## src/rtl/dmem_arbiter_pkg.sv

```systemverilog
// Shared types for the data-memory arbiter: ownership state encoding.
package dmem_arbiter_pkg;

    typedef enum logic {
        OWN_CPU = 1'b0,
        OWN_DBG = 1'b1
    } own_t;

endpackage

```

## src/rtl/dmem_arbiter.sv

```systemverilog
// Shares single-port dmem between the MEM stage (default owner) and a debug/loader port.
// DBG acks 1 cycle after request when CPU idle, at most MAX_WAIT+1 when busy; CPU stalls while DBG owns.
module dmem_arbiter
    import dmem_arbiter_pkg::*;
#(
    parameter int unsigned AW        = 32,
    parameter int unsigned DW        = 32,
    parameter int unsigned MAX_WAIT  = 4,
    parameter int unsigned MAX_BURST = 8
) (
    input  logic          clk,
    input  logic          reset,
    input  logic          cpu_req,
    input  logic          cpu_we,
    input  logic [AW-1:0] cpu_a,
    input  logic [DW-1:0] cpu_wd,
    output logic [DW-1:0] cpu_rd,
    output logic          cpu_stall,
    input  logic          dbg_req,
    input  logic          dbg_we,
    input  logic          dbg_lock,
    input  logic [AW-1:0] dbg_a,
    input  logic [DW-1:0] dbg_wd,
    output logic          dbg_ack,
    output logic          dbg_rvalid,
    output logic [DW-1:0] dbg_rd,
    output logic          mem_we,
    output logic [AW-1:0] mem_a,
    output logic [DW-1:0] mem_wd,
    input  logic [DW-1:0] mem_rd
);

    localparam int unsigned WW = (MAX_WAIT  > 1) ? $clog2(MAX_WAIT + 1)  : 1;
    localparam int unsigned BW = (MAX_BURST > 1) ? $clog2(MAX_BURST + 1) : 1;
    localparam logic [WW-1:0] WAIT_MAX   = WW'(MAX_WAIT);
    localparam logic [BW-1:0] BURST_LAST = BW'(MAX_BURST - 1);

    own_t          state, state_nxt;
    logic [WW-1:0] wait_cnt, wait_nxt;
    logic [BW-1:0] burst_cnt, burst_nxt;
    logic          sel_dbg;
    logic          dbg_rd_hit;

    // State register and counters
    always_ff @(posedge clk or posedge reset) begin
        if (reset) begin
            state     <= OWN_CPU;
            wait_cnt  <= '0;
            burst_cnt <= '0;
        end else begin
            state     <= state_nxt;
            wait_cnt  <= wait_nxt;
            burst_cnt <= burst_nxt;
        end
    end

    // Next-state logic
    always_comb begin
        state_nxt = state;
        wait_nxt  = wait_cnt;
        burst_nxt = burst_cnt;
        case (state)
            OWN_CPU: begin
                if (!dbg_req) begin
                    wait_nxt = '0;
                end else if (cpu_req && (wait_cnt < WAIT_MAX)) begin
                    wait_nxt = wait_cnt + 1'b1;
                end else begin
                    state_nxt = OWN_DBG;
                    wait_nxt  = '0;
                    burst_nxt = '0;
                end
            end
            OWN_DBG: begin
                if (dbg_req) begin
                    burst_nxt = burst_cnt + 1'b1;
                end
                // Lock only extends ownership while the burst budget has room for another beat.
                if (!(dbg_req && dbg_lock && (burst_cnt < BURST_LAST))) begin
                    state_nxt = OWN_CPU;
                end
            end
            default: state_nxt = OWN_CPU;
        endcase
    end

    // Output mux: select taken from the state register only, never from dbg_req.
    always_comb begin
        sel_dbg   = (state == OWN_DBG);
        mem_a     = sel_dbg ? dbg_a  : cpu_a;
        mem_wd    = sel_dbg ? dbg_wd : cpu_wd;
        mem_we    = !reset && (sel_dbg ? (dbg_req && dbg_we) : (cpu_req && cpu_we));
        dbg_ack   = sel_dbg && dbg_req;
        cpu_stall = sel_dbg && cpu_req;
        cpu_rd    = mem_rd;
    end

    assign dbg_rd_hit = dbg_ack && !dbg_we;

    always_ff @(posedge clk or posedge reset) begin
        if (reset) begin
            dbg_rvalid <= 1'b0;
            dbg_rd     <= '0;
        end else begin
            dbg_rvalid <= dbg_rd_hit;
            if (dbg_rd_hit) begin
                dbg_rd <= mem_rd;
            end
        end
    end

endmodule

```

## config.mk

```make
export PLATFORM = ihp-sg13g2
export DESIGN_NAME = dmem_arbiter
export DESIGN_NICKNAME = d
export VERILOG_FILES = /design/src/rtl/dmem_arbiter_pkg.sv /design/src/rtl/dmem_arbiter.sv
export SDC_FILE = /design/constraint.sdc
export NUM_CORES = 1
export LEC_CHECK = 0
export BUFFER_PORTS_ARGS = -buffer_cell sg13g2_buf_1
export CAP_MARGIN = 40
export CORE_ASPECT_RATIO = 1.5
export CORE_MARGIN = 20
export CORE_UTILIZATION = 38
export CTS_CLUSTER_DIAMETER = 40
export DETAILED_ROUTE_END_ITERATION = 10
export PLACE_DENSITY_LB_ADDON = 0.25
export SYNTH_ARGS = -nofsm -noshare
export SYNTH_HDL_FRONTEND = slang
export SYNTH_SLANG_ARGS = --single-unit
```

## constraint.sdc

```tcl
create_clock -name clk -period 1.8 [get_ports clk]
set_clock_uncertainty 0.15 [all_clocks]
set_input_delay 0.36 -clock clk [delete_from_list [all_inputs] [get_ports clk]]
set_output_delay 0.36 -clock clk [all_outputs]
set_load 0.01 [all_outputs]
```

## ihp-sg13g2_excerpts/config.mk

```make
# Excerpt of ihp-sg13g2/config.mk
# The design's config.mk overrides what is set with ?=.
export DONT_USE_CELLS += \
sg13g2_lgcp_1 \
sg13g2_sighold \
sg13g2_slgcp_1 \
sg13g2_dfrbp_2
export IO_PLACER_V ?= Metal2
export IO_PLACER_H ?= Metal3
export MIN_ROUTING_LAYER    ?= Metal2
export MAX_ROUTING_LAYER    ?= Metal5
```

## ihp-sg13g2_excerpts/tech.lef

```lef
# Excerpt of ihp-sg13g2/lef/sg13g2_tech.lef
LAYER Metal1
  TYPE ROUTING ;
  DIRECTION HORIZONTAL ;
  PITCH 0.42 ;
  WIDTH 0.16 ;
END Metal1
LAYER Metal2
  TYPE ROUTING ;
  DIRECTION VERTICAL ;
  PITCH 0.48 ;
  WIDTH 0.20 ;
END Metal2
LAYER Metal3
  TYPE ROUTING ;
  DIRECTION HORIZONTAL ;
  PITCH 0.42 ;
  WIDTH 0.20 ;
END Metal3
LAYER Metal4
  TYPE ROUTING ;
  DIRECTION VERTICAL ;
  PITCH 0.48 ;
  WIDTH 0.20 ;
END Metal4
LAYER Metal5
  TYPE ROUTING ;
  DIRECTION HORIZONTAL ;
  PITCH 0.42 ;
  WIDTH 0.20 ;
END Metal5
# Excerpt of ihp-sg13g2/lef/sg13g2_stdcell.lef
SITE CoreSite
  CLASS CORE ;
  SIZE 0.48 BY 3.78 ;
END CoreSite
```

## ihp-sg13g2_excerpts/setRC.tcl

```tcl
# Excerpt of ihp-sg13g2/setRC.tcl
# Resistance in kohm and capacitance in pF, per um of wire. Final timing uses extracted values instead.
set_layer_rc -layer Metal2 -resistance 2.53519E-03 -capacitance 1.69121E-04
set_layer_rc -layer Metal3 -resistance 1.54329E-03 -capacitance 1.82832E-04
set_layer_rc -layer Metal4 -resistance 6.31424E-04 -capacitance 1.66454E-04
set_layer_rc -layer Metal5 -resistance 6.84051E-04 -capacitance 8.57431E-05
set_wire_rc -signal -resistance 2.07259E-03 -capacitance 1.73072E-04
set_wire_rc -clock -resistance 2.48603E-03 -capacitance 1.44812E-04
```

## ihp-sg13g2_excerpts/cells.lib

```liberty
/* Excerpt of the cell library that the flow read, with its values unchanged. Cells: for some kinds
   of gate, the type with the most total area after synthesis of the first run. Some cells of the
   worst setup path after synthesis of the first run are included. Some of that path's arcs have
   their delay table, in full. Of an arc's conditions, only those that set its delay on the path are
   kept. Further tables are examples, with their first few index points only. Everything else is
   left out. */
/* ihp-sg13g2/lib/sg13g2_stdcell_typ_1p20V_25C.lib */
library (sg13g2_stdcell_typ_1p20V_25C) {
  delay_model : table_lookup;
  capacitive_load_unit (1,pf);
  leakage_power_unit : "1pW";
  time_unit : "1ns";
  voltage_unit : "1V";
  nom_temperature : 25;
  nom_voltage : 1.2;
  operating_conditions (sg13g2_stdcell_typ_1p20V_25C) {
    process : 1;
    temperature : 25;
    voltage : 1.2;
  }
  lu_table_template (TIMING_DELAY_7x7ds1) {
    variable_1 : input_net_transition;
    variable_2 : total_output_net_capacitance;
  }
  power_lut_template (passive_POWER_7x1ds1) {
    variable_1 : input_transition_time;
  }
  cell (sg13g2_buf_1) {
    area : 7.2576;
    cell_leakage_power : 110.317;
    pin (X) {
      direction : "output";
      function : "A";
      max_capacitance : 0.3;
    }
    pin (A) {
      direction : "input";
      capacitance : 0.00226339;
    }
  }
  cell (sg13g2_dfrbpq_1) {
    area : 48.9888;
    cell_leakage_power : 510.516;
    pin (Q) {
      direction : "output";
      function : "IQ";
      max_capacitance : 0.3;
      timing () {
        related_pin : "CLK";
        timing_sense : non_unate;
        timing_type : rising_edge;
        cell_rise (TIMING_DELAY_7x7ds1) {
          index_1 ("0.0186, 0.0966, 0.174, 0.3294, 0.6408, 1.263, 2.5074");
          index_2 ("0.001, 0.0234, 0.039, 0.0648, 0.108, 0.18, 0.3");
          values ( \
            "0.156312, 0.221556, 0.264872, 0.336742, 0.456284, 0.655461, 0.98727", \
            "0.193883, 0.259702, 0.303134, 0.374646, 0.494267, 0.693571, 1.02603", \
            "0.219552, 0.28525, 0.328671, 0.400172, 0.519756, 0.718981, 1.05283", \
            "0.258003, 0.323679, 0.367198, 0.438686, 0.558207, 0.75734, 1.0894", \
            "0.313349, 0.378983, 0.422406, 0.494019, 0.613563, 0.812697, 1.14462", \
            "0.389671, 0.455303, 0.498808, 0.570266, 0.689911, 0.889149, 1.22102", \
            "0.492522, 0.55849, 0.601935, 0.673454, 0.793027, 0.992345, 1.32417" \
          );
        }
      }
    }
    pin (CLK) {
      direction : "input";
      capacitance : 0.00276968;
      internal_power () {
        rise_power (passive_POWER_7x1ds1) {
          index_1 ("0.0186, 0.0966, 0.174");
          values ( \
            "0.0110468, 0.0106605, 0.0106869" \
          );
        }
      }
    }
    pin (D) {
      direction : "input";
      capacitance : 0.00141962;
    }
    pin (RESET_B) {
      direction : "input";
      capacitance : 0.00508666;
    }
    ff (IQ,IQN) {
      clear : "RESET_B'";
      clocked_on : "CLK";
      next_state : "D";
    }
  }
  cell (sg13g2_inv_1) {
    area : 5.4432;
    cell_leakage_power : 63.0032;
    pin (Y) {
      direction : "output";
      function : "!(A)";
      max_capacitance : 0.3;
    }
    pin (A) {
      direction : "input";
      capacitance : 0.00286745;
    }
  }
  cell (sg13g2_mux2_1) {
    area : 18.144;
    cell_leakage_power : 246.339;
    pin (X) {
      direction : "output";
      function : "(!S*A0)+(S*A1)";
      max_capacitance : 0.3;
      timing () {
        related_pin : "S";
        timing_sense : negative_unate;
        timing_type : combinational;
        when : "(A0 * !A1)";
        cell_fall (TIMING_DELAY_7x7ds1) {
          index_1 ("0.0186, 0.0966, 0.174, 0.3294, 0.6408, 1.263, 2.5074");
          index_2 ("0.001, 0.0234, 0.039, 0.0648, 0.108, 0.18, 0.3");
          values ( \
            "0.138607, 0.204684, 0.240811, 0.299048, 0.395457, 0.555442, 0.821987", \
            "0.171992, 0.237997, 0.274246, 0.332492, 0.428918, 0.58914, 0.855724", \
            "0.193266, 0.259153, 0.295551, 0.353757, 0.450214, 0.610351, 0.876965", \
            "0.223782, 0.289763, 0.326061, 0.384371, 0.480781, 0.640974, 0.90745", \
            "0.268417, 0.334422, 0.370815, 0.429111, 0.525507, 0.685743, 0.952196", \
            "0.330238, 0.396961, 0.433315, 0.491585, 0.588106, 0.748273, 1.01484", \
            "0.412935, 0.481315, 0.517845, 0.576458, 0.672935, 0.833431, 1.0999" \
          );
        }
      }
    }
    pin (A0) {
      direction : "input";
      capacitance : 0.00278055;
    }
    pin (A1) {
      direction : "input";
      capacitance : 0.00288461;
    }
    pin (S) {
      direction : "input";
      capacitance : 0.00505031;
    }
  }
  cell (sg13g2_nor2b_1) {
    area : 9.072;
    cell_leakage_power : 130.258;
    pin (Y) {
      direction : "output";
      function : "!(A+!B_N)";
      max_capacitance : 0.3;
    }
    pin (A) {
      direction : "input";
      capacitance : 0.00292348;
    }
    pin (B_N) {
      direction : "input";
      capacitance : 0.00226593;
    }
  }
}
```

* Use of the excerpt's cells after synthesis of the first run
** Instances and area
- dfrbpq_1 :: number 41, area of all instances 2008.5 µm²
- mux2_1 :: number 99, area of all instances 1796.3 µm²
- buf_1 :: number 35, area of all instances 254.0 µm²
- inv_1 :: number 7, area of all instances 38.1 µm²
- nor2b_1 :: number 4, area of all instances 36.3 µm²
- other types (15) :: number 36, area of all instances 393.6 µm²
- all cells :: number 222, area of all instances 4526.8 µm²

* Slew, load and delay along the worst setup path after synthesis of the first run
OpenSTA, ideal clock, no wires.
** Start of the path
- Path kind :: register to output
- Launch clock arrival :: 0.0000 ns
** Arc by arc
- dfrbpq_1 :: timing arc CLK to Q, edge in and out rise to rise, slew at the input 0.0000 ns, output load 0.0087 pF, cell delay 0.1698 ns, output arrival 0.1698 ns
- buf_8 :: timing arc A to X, edge in and out rise to rise, slew at the input 0.0467 ns, output load 0.0187 pF, cell delay 0.0765 ns, output arrival 0.2462 ns
- buf_2 :: timing arc A to X, edge in and out rise to rise, slew at the input 0.0242 ns, output load 0.0278 pF, cell delay 0.0999 ns, output arrival 0.3461 ns
- buf_2 :: timing arc A to X, edge in and out rise to rise, slew at the input 0.0673 ns, output load 0.0510 pF, cell delay 0.1561 ns, output arrival 0.5022 ns
- mux2_1 :: timing arc S to X, edge in and out rise to fall, slew at the input 0.1127 ns, output load 0.0100 pF, cell delay 0.2029 ns, output arrival 0.7052 ns
** End of the path
- Data arrival time :: 0.7052 ns
- Required time :: 1.2900 ns
- Setup slack :: 0.5848 ns

==> summary.md, run 1 <==
| Metric | Value |
|---|---|
| Vias in the first global route | `2652` |
| Final HPWL DP | `14500 um` |
| Synth top area share | `44.4%` |
| Postcts setup bufs | `0` |
| Post-synthesis sequential area ratio | `44.4%` |
| Hold Path Class | `flop to flop` |
| Leading area contributor after synthesis | `dfrbpq_1` |
| WP data required | `1.29 ns` |
| Number of buffers created by CTS | `9` |
| Post-CTS Resized | `0` |
| Max cap viols | `0` |
| Via count | `2521` |
| Fmax achieved | `608 MHz` |
| Finished Cell Area | `6680 sq um` |
| Antenna-violating nets left | `0` |
| Quantity of I/O buffers inserted on ports | `298` |
| Number of remaining DRC errors | `0` |
| Tapcells inserted | `0` |
| Number of diodes | `0` |
| Final hold violation count | `0` |
| CP max FO | `8` |
| Max-fanout violation count | `0` |
| Hold_buf cts | `0` |
| Worst-path clk slew | `0.04 ns` |
| Critical path capture point type | `primary output` |
| Num rows | `34` |
| Final period util | `91.4%` |
| Maximum VDD drop | `3580 uV` |
| H-tree levels | `3` |
| Lkg Pwr | `330 nW` |
| DRT iter0 DRCs | `120` |
| Die Width | `129 um` |
| Critical Path Source Type | `flop` |
| Ratio of cells with drive above 1 in the final layout | `2.91%` |
| Post-Syn Instances | `222` |
| Yosys warns | `1` |
| Gr usage total | `9.34%` |
| Clock Latency Late Sink | `0.22 ns` |
| Initial DRT Pass Iterations | `4` |
| Maximum root-to-sink buffer count | `2` |
| Worst-Margin Slew | `0.235 ns` |
| Die Span Y | `174 um` |
| Period minus WS final | `1.64 ns` |
| Post-synth net total | `389` |
| First-pass GRT wire length | `22100 um` |
| Outcome | `completed` |
| Initial Utilization | `39.7%` |
| Final wirelength | `15900 um` |
| Initial antenna violation count | `0` |
| Routed WL per cell | `30.7 um` |
| #FFs+latches synth | `41` |
| Crit path kind | `flop to primary output` |
| RSZ-0062 raised after global routing | `false` |
| Setup Viol. Count Final | `0` |
| CTS tree | `done` |
| Routed vias/inst | `4.89` |
| Setup TNS | `0 ns` |
| Die area | `22400 sq um` |
| Avg Inst Size Synth | `20.4 sq um` |
| Clk sinks | `41` |
| Final #Nets | `678` |
| CTS Root Cell | `buf_4` |
| Max Slew Vio Count | `0` |
| Post-placement cell area | `6510 sq um` |
| Placer Congestion | `0.686` |
| WHS | `0.156 ns` |
| Ports | `299` |
| Data arrival, critical path | `1.13 ns` |
| Yosys cell types | `20` |
| Pin count of the biggest net entering global routing | `9` |
| Post-Syn Area | `4530 sq um` |
| Power density cells | `394 nW/um^2` |
| Core ar. | `11400 sq um` |
| Ranking of synthesized cells by area | `dfrbpq_1 44%, mux2_1 40%, buf_1 5.6%` |
| Headroom to the max-slew limit | `90.6%` |
| Area Overhead vs Synth | `47.6%` |
| GR Overflow Total | `0` |
==> state kept, by name, indices dropped and copies added, names as in the netlist <==
| name | flops |
|---|---|
| dbg_rvalid | 1 |
| sel_dbg | 1 |
| dbg_rd | 32 |
| burst_cnt | 4 |
| wait_cnt | 3 |
==> routing by layer <==
layer   wire length, um  track usage, %  up-vias
Metal1                -               -     1369
Metal2             8880            24.4     1111
Metal3             6730            13.9       41
Metal4              245               0        0
Metal5                0               0        -
==> synth_stat cells <==
cell,n
nand2_1,4
buf_1,35
buf_2,5
inv_1,7
nand4_1,3
a21oi_1,1
nand2_2,1
mux2_1,99
nor2_2,1
a22oi_1,3
buf_8,4
dfrbpq_1,41
and2_1,2
a221oi_1,1
nor2_1,2
nor3_1,2
nor2b_1,4
nand2b_1,2
nand3_1,1
o21ai_1,4
==> report_power, final <==
group          internal, mW  total (mW)  switching [mW]
Sequential             1.49        1.56          0.0693
Clock                 0.195       0.397           0.201
Combinational         0.359       0.674           0.315
Total                  2.05        2.63           0.586
==> final timing paths <==
check	from	end	slack [ns]	depth (start not counted)
worst max register to register	sel_dbg	dbg_rd[24]	0.50	5
worst max-delay path	sel_dbg	mem_a[8]	0.16	4
worst min-delay path	wait_cnt[2]	wait_cnt[2]	0.16	2
max in group asynchronous	reset	dbg_rd[4]	0.75	4
min in group asynchronous	reset	burst_cnt[2]	0.36	2
worst min register to register	wait_cnt[2]	wait_cnt[2]	0.16	2
==> worst max-delay path, stage by stage, from the launching register on <==
cell      delay [ns]
dfrbpq_1        0.28
buf_8           0.13
buf_1           0.20
mux2_1          0.21
buf_1           0.10
==> metrics by stage <==
stage,setup WS [ns],std cells,power [mW],utilization [%]
final,0.155,516,2.63,58.5
after global routing,0.0546,516,2.76,58.5
after CTS,0.137,516,2.66,58.5
after detailed placement,0.278,500,2.26,57.1
after global placement,0.327,500,2.24,57.1
after floorplan,0.368,222,1.93,-
==> cell families after synthesis <==
family / count (synthesis) / synth area share [%]
buffers and inverters: 51 / 9.54
AND/OR/NAND/NOR: 22 / 4.37
multiplexers: 99 / 39.7
flip-flops: 41 / 44.4
AO/OA/AOI/OAI: 9 / 2.04
==> cell type report <==
class                      instances  area (sq um)
timing repair buffer             322          2380
fill                             638          4730
sequential                        41          2010
clock buffer                       9           131
inverter                           7          38.1
multi-input combinational        130          2090
clock inverter                     7          38.1
==> cells in the final DEF (no fill, tap or decap), types with 3 or more instances in the layout <==
| cell | count |
|---|---|
| a22oi_1 | 3 |
| buf_1 | 318 |
| buf_4 | 10 |
| dfrbpq_1 | 41 |
| inv_1 | 14 |
| mux2_1 | 99 |
| nand2_1 | 4 |
| nand4_1 | 3 |
| nor2b_1 | 4 |
| o21ai_1 | 4 |
No activity file was read; power rests on OpenSTA's default activity.
==> inputs of run 2 (changes only) <==
==> constraint.sdc (replaced) <==
create_clock -name clk -period 1.8 [get_ports clk]
set_clock_uncertainty 0.15 [all_clocks]
set_input_delay 0.36 -clock clk [delete_from_list [all_inputs] [get_ports clk]]
set_output_delay 0.36 -clock clk [all_outputs]
set_load 0.02 [all_outputs]
==> run 2 against run 1 <==
Sequential power hardly changed. Die area stayed put. Wire length is 0.38% lower. Register-to-register slack worse by 0.12 ns. Largest cell class unchanged. Flip-flop and latch count stayed put. Fmax is 0.78% lower. Final area is 0.43% higher. Clock-buffer cell count stayed put. Sequential share of layout area is 0.13 points lower. Highest routed layer unchanged. First-iteration DRC count is 12% lower. Global-route usage hardly changed.
==> summary.md, run 2 (synthesis gave the netlist of run 1 again) <==
| Metric | Value |
|---|---|
| Initial Utilization | `39.7% (unchanged)` |
| Antenna-violating nets left | `0 (unchanged)` |
| Share of power burned in registers | `56.3% (was 59.3%)` |
| Setup TNS | `0 ns (unchanged)` |
| CP max stage cell | `dfrbpq_1 (unchanged)` |
| Sw Ratio | `25.7% (was 22.3%)` |
| DRT iter0 DRCs | `106 (was 120)` |
| Data arrival, critical path | `1.15 ns (was 1.13 ns)` |
| WP data required | `1.29 ns (about the same)` |
| Die Span Y | `174 um (unchanged)` |
| Biggest register | `dbg_rd (unchanged)` |
| Layout Cells excl Fill | `519 (was 516)` |
| Routed vias/inst | `4.74 (was 4.89)` |
| Fmax achieved | `603 MHz (was 608 MHz)` |
| Most frequent cells in the layout | `314 x buf_1, 99 x mux2_1, 41 x dfrbpq_1 (was 318 x buf_1, 99 x mux2_1, 41 x dfrbpq_1)` |
| Worst-Margin Slew | `0.230 ns (was 0.235 ns)` |
| Final worst setup slack | `0.143 ns (was 0.155 ns)` |
| Core ar. | `11400 sq um (unchanged)` |
| Headroom to the max-slew limit | `90.8% (was 90.6%)` |
| Number of diodes | `0 (unchanged)` |
| Ratio of cells with drive above 1 in the final layout | `4.24% (was 2.91%)` |
| GR Overflow Total | `0 (unchanged)` |
| Max-fanout violation count | `0 (unchanged)` |
| Max reg flops | `32 (unchanged)` |
| Setup Viol. Count Final | `0 (unchanged)` |
| Number of remaining DRC errors | `0 (unchanged)` |
| Pin count of the biggest net entering global routing | `9 (unchanged)` |
| Routed wl Metal4 | `117 um (was 245 um)` |
| Clock Latency Late Sink | `0.22 ns (about the same)` |
| Routed WL per cell | `30.4 um (was 30.7 um)` |
| CTS tree | `done (unchanged)` |
| Final #Nets | `681 (was 678)` |
| Max Slew Vio Count | `0 (unchanged)` |
| Pre-CTS setup slack | `0.288 ns (was 0.278 ns)` |
| Final period util | `92.1% (was 91.4%)` |
| Maximum VDD drop | `3350 uV (was 3580 uV)` |
| Period minus WS final | `1.66 ns (was 1.64 ns)` |
| Number of buffers created by CTS | `9 (unchanged)` |
| Power density cells | `412 nW/um^2 (was 394 nW/um^2)` |
| Via count | `2458 (was 2521)` |
| Final core occ | `58.8% (was 58.5%)` |
| Vias in the first global route | `2588 (was 2652)` |
| Critical path buffers and inverters | `3 (unchanged)` |
| Placed Cells | `503 (was 500)` |
| Critical path capture point type | `primary output (unchanged)` |
| Crit path kind | `flop to primary output (unchanged)` |
| Sw power | `0.711 mW (was 0.586 mW)` |
| Maximum root-to-sink buffer count | `2 (unchanged)` |
| Ports | `299 (unchanged)` |
| Initial DRT Pass Iterations | `4 (unchanged)` |
| Final HPWL DP | `14500 um (about the same)` |
| Commonest non-fill, non-tap cell in the layout | `buf_1 (unchanged)` |
| Num rows | `34 (unchanged)` |
| Clk pwr share | `14.4% (was 15.1%)` |
| Area Overhead vs Synth | `48.2% (was 47.6%)` |
| Placer Congestion | `0.680 (was 0.686)` |
| Grt Metal2 use | `25.0% (was 24.4%)` |
| Tapcells inserted | `0 (unchanged)` |
| First-pass GRT wire length | `21700 um (was 22100 um)` |
| Die area | `22400 sq um (unchanged)` |
| Cells along the critical path | `buf_1 > buf_2 > mux2_1 > buf_1 (was buf_8 > buf_1 > mux2_1 > buf_1)` |
| WHS | `0.155 ns (was 0.156 ns)` |
| Metal4 usage | `0% (unchanged)` |
| Layer with the highest usage | `Metal2 (unchanged)` |
| Metal3 global-route usage | `13.3% (was 13.9%)` |
| Postcts setup bufs | `0 (unchanged)` |
| Metal3 wire length | `6590 um (was 6730 um)` |
| CTS Root Cell | `buf_4 (unchanged)` |
| Crit path largest cell delay | `0.26 ns (was 0.28 ns)` |
| Largest registers | `dbg_rd (32), burst_cnt (4), wait_cnt (3) (unchanged)` |
| Lkg Pwr | `328 nW (was 330 nW)` |
| Quantity of I/O buffers inserted on ports | `298 (unchanged)` |
| Delay-heaviest family, CP | `buffers and inverters (unchanged)` |
| Post-placement cell area | `6540 sq um (was 6510 sq um)` |
| Most used cell, CP | `buf_1 (unchanged)` |
| Critical Path Source Type | `flop (unchanged)` |
| Outcome | `completed (unchanged)` |
| Gr usage total | `9.31% (was 9.34%)` |
| H-tree levels | `3 (unchanged)` |
| Worst-path clk slew | `0.04 ns (about the same)` |
| CP max FO | `8 (unchanged)` |
| Final wirelength | `15800 um (was 15900 um)` |
| Finished Cell Area | `6710 sq um (was 6680 sq um)` |
| Comb power frac | `29.3% (was 25.6%)` |
| Total Power | `2.76 mW (was 2.63 mW)` |
| Max cap viols | `0 (unchanged)` |
| Hold Path Class | `flop to flop (unchanged)` |
| Final hold violation count | `0 (unchanged)` |
| Internal power | `2.05 mW (about the same)` |
| Initial antenna violation count | `0 (unchanged)` |
| Clk sinks | `41 (unchanged)` |
| Die Width | `129 um (unchanged)` |
| Metal2 wire length | `9090 um (was 8880 um)` |
| RSZ-0062 raised after global routing | `false (unchanged)` |
==> run 2: final timing paths <==
check,cells past startpoint,from,endpoint,slack [ns]
setup / recovery,4,sel_dbg,mem_wd[6],0.14
hold / removal,2,wait_cnt[2],wait_cnt[2],0.15
setup reg to reg,6,sel_dbg,dbg_rd[10],0.38
hold reg to reg,2,wait_cnt[2],wait_cnt[2],0.15
max in group asynchronous,4,reset,dbg_rd[5],0.76
min in group asynchronous,2,reset,burst_cnt[3],0.31
==> run 2: worst min-delay path, cell delays in order (launching register included) <==
cell and delay [ns]:
dfrbpq_1 0.19, nand2_1 0.04, o21ai_1 0.04
==> run 2: layout make-up <==
| cell class | count | area [sq um] |
|---|---|---|
| Timing Repair Buffer | 325 | 2410 |
| Inverter | 7 | 38.1 |
| Fill cell | 639 | 4700 |
| Sequential cell | 41 | 2010 |
| Multi-Input combinational cell | 130 | 2090 |
| Clock inverter | 7 | 38.1 |
| Clock buffer | 9 | 131 |
==> run 2: what timing repair did <==
item,4_1_cts,5_1_grt
setup endpoints to repair,0,15
hold buffers,0,0
resized for setup,0,2
==> run 2: power groups by stage <==
stage	Clock, mW	Sequential, mW	Combinational [mW]
6_report	0.398	1.56	0.810
5_1_grt	0.448	1.57	0.868
4_1_cts	0.413	1.56	0.821
3_5_place_dp	0	1.57	0.816
3_3_place_gp	0	1.57	0.804
2_1_floorplan	0	1.67	0.382
==> run 2: metal layers <==
| metal | vias up | part of all wire (%) |
|---|---|---|
| Metal1 | 1375 | - |
| Metal2 | 1055 | 58 |
| Metal3 | 28 | 42 |
| Metal4 | 0 | 0.74 |
| Metal5 | - | 0 |
==> inputs of run 3 (changes only) <==
--- a/config.mk
+++ b/config.mk
@@ -10,6 +10,7 @@
 export CORE_ASPECT_RATIO = 1.5
 export CORE_MARGIN = 20
 export CORE_UTILIZATION = 38
+export CTS_BUF_LIST = sg13g2_buf_8
 export CTS_CLUSTER_DIAMETER = 40
 export DETAILED_ROUTE_END_ITERATION = 10
 export PLACE_DENSITY_LB_ADDON = 0.25
==> run 3 against run 2 <==
Fmax up 1.1%. Via count shrank 0.24%. Clock-buffer cell count stayed put. Utilization rose by 0.68 points. Clock power is 55% higher. Sequential power about the same. Final cell count stayed put. Non-clock buffer count unchanged. Worst setup slack improved by 0.018 ns. Global-route usage is essentially flat. Critical path type unchanged. Highest routed layer unchanged.
==> summary.md, run 3 (synthesis gave the netlist of run 1 again) <==
| Metric | Value |
|---|---|
| Worst R2R Path Depth | `6 (unchanged)` |
| Num rows | `34 (unchanged)` |
| Pin count of the biggest net entering global routing | `9 (unchanged)` |
| Placer Congestion | `0.680 (unchanged)` |
| DRT iter0 DRCs | `96 (was 106)` |
| Hold depth | `2 (unchanged)` |
| Tapcells inserted | `0 (unchanged)` |
| Most frequent cells in the layout | `316 x buf_1, 99 x mux2_1, 41 x dfrbpq_1 (was 314 x buf_1, 99 x mux2_1, 41 x dfrbpq_1)` |
| Final hold violation count | `0 (unchanged)` |
| Data arrival, critical path | `1.13 ns (was 1.15 ns)` |
| Worst-path clk slew | `0.03 ns (was 0.04 ns)` |
| Critical path capture point type | `primary output (unchanged)` |
| Postcts setup bufs | `0 (unchanged)` |
| Initial DRT Pass Iterations | `4 (unchanged)` |
| Ratio of cells with drive above 1 in the final layout | `3.85% (was 4.24%)` |
| H-tree levels | `3 (unchanged)` |
| Worst Setup SP | `sel_dbg (unchanged)` |
| Max reg flops | `32 (unchanged)` |
| Outcome | `completed (unchanged)` |
| Final HPWL DP | `14500 um (unchanged)` |
| Initial Utilization | `39.7% (unchanged)` |
| Headroom to the max-slew limit | `91.0% (was 90.8%)` |
| Number of diodes | `0 (unchanged)` |
| Area Overhead vs Synth | `49.9% (was 48.2%)` |
| Die Span Y | `174 um (unchanged)` |
| Post-CTS Resized | `0 (unchanged)` |
| Setup Viol. Count Final | `0 (unchanged)` |
| Power density cells | `439 nW/um^2 (was 412 nW/um^2)` |
| Die Width | `129 um (unchanged)` |
| Final #Nets | `681 (unchanged)` |
| GR Overflow Total | `0 (unchanged)` |
| Worst hold start | `wait_cnt[2] (unchanged)` |
| Routed vias/inst | `4.72 (was 4.74)` |
| Clk sinks | `41 (unchanged)` |
| Crit path kind | `flop to primary output (unchanged)` |
| Max Slew Vio Count | `0 (unchanged)` |
| Setup TNS | `0 ns (unchanged)` |
| CTS Root Cell | `buf_8 (was buf_4)` |
| Commonest non-fill, non-tap cell in the layout | `buf_1 (unchanged)` |
| Fmax achieved | `610 MHz (was 603 MHz)` |
| Hold_buf cts | `0 (unchanged)` |
| Final core occ | `59.5% (was 58.8%)` |
| Vias in the first global route | `2588 (unchanged)` |
| Core ar. | `11400 sq um (unchanged)` |
| Clock Latency Late Sink | `0.17 ns (was 0.22 ns)` |
| Quantity of I/O buffers inserted on ports | `298 (unchanged)` |
| Routed wl Metal4 | `139 um (was 117 um)` |
| Biggest register | `dbg_rd (unchanged)` |
| Max cap viols | `0 (unchanged)` |
| Metal3 wire length | `6580 um (was 6590 um)` |
| Hold Path Class | `flop to flop (unchanged)` |
| RR Endpoint | `dbg_rd[10] (unchanged)` |
| Sink of the worst hold path | `wait_cnt[2] (unchanged)` |
| Final wirelength | `15800 um (about the same)` |
| Maximum VDD drop | `4720 uV (was 3350 uV)` |
| First-pass GRT wire length | `21800 um (was 21700 um)` |
| Ports | `299 (unchanged)` |
| Metal2 wire length | `9070 um (was 9090 um)` |
| Via count | `2452 (was 2458)` |
| RSZ-0062 raised after global routing | `false (unchanged)` |
| Number of buffers created by CTS | `9 (unchanged)` |
| CTS tree | `done (unchanged)` |
| Gr usage total | `9.29% (was 9.31%)` |
| Routed WL per cell | `30.4 um (about the same)` |
| Worst-Margin Slew | `0.226 ns (was 0.230 ns)` |
| Period minus WS final | `1.64 ns (was 1.66 ns)` |
| Max-fanout violation count | `0 (unchanged)` |
| Crit Reg-Reg Startpoint | `sel_dbg (unchanged)` |
| Number of remaining DRC errors | `0 (unchanged)` |
| R2r setup slk | `0.39 ns (was 0.38 ns)` |
| Lkg Pwr | `327 nW (was 328 nW)` |
| Initial antenna violation count | `0 (unchanged)` |
| WP data required | `1.29 ns (about the same)` |
| Largest registers | `dbg_rd (32), burst_cnt (4), wait_cnt (3) (unchanged)` |
| Critical Path Source Type | `flop (unchanged)` |
| Die area | `22400 sq um (unchanged)` |
| Antenna-violating nets left | `0 (unchanged)` |
| CP max FO | `8 (unchanged)` |
| Final period util | `91.1% (was 92.1%)` |
| Maximum root-to-sink buffer count | `2 (unchanged)` |
[run 3: cell types whose count changed in the layout (fill, tap and decap cells not counted)]
| cell | change |
|---|---|
| buf_8 | +9 |
| buf_4 | -9 |
| buf_2 | -2 |
| buf_1 | +2 |
[run 3: layer usage]
metal	vias to the layer above	part of all wire, %	global-route usage, %
Metal1	1372	-	-
Metal2	1046	57	24.9
Metal3	34	42	13.4
Metal4	0	0.88	0
Metal5	-	0	0
[run 3: report_power, final]
group / internal, mW / switching, mW
clock network: 0.379 / 0.236
logic: 0.364 / 0.443
registers: 1.50 / 0.0638
total: 2.24 / 0.743
[run 3: how the worst max path moves through the flow]
stage / to / slack (ns) / cells after the start
after floorplan: burst_cnt[0] / 0.37 / 1
after global placement: dbg_rd[15] / 0.33 / 6
after detailed placement: dbg_rd[19] / 0.29 / 6
after CTS: mem_a[6] / 0.13 / 4
after global routing: mem_a[6] / 0.05 / 4
final: mem_a[6] / 0.16 / 4
[run 3: final cells by class]
cell class	count	area, sq um
flip-flops and latches	41	2010
multi-input cells	130	2090
clock inverters	7	38.1
clock buffers	9	212
fillers	634	4620
inverters	7	38.1
repair buffers	325	2400
[run 3: per-stage QoR]
stage	power [mW]	instance area, sq um	hold WS [ns]	cells	setup slack (ns)
after floorplan	2.05	4530	0.125	222	0.368
after global placement	2.37	6540	0.144	503	0.327
after detailed placement	2.39	6540	0.149	503	0.288
after CTS	3.01	6790	0.157	519	0.130
after global routing	3.11	6790	0.170	519	0.0524
final	2.98	6790	0.151	519	0.161
[run 3: worst max-delay path: stages, from the launching register on]
cell and delay, ns:
dfrbpq_1 0.25, buf_2 0.16, buf_1 0.21, mux2_1 0.21, buf_1 0.12
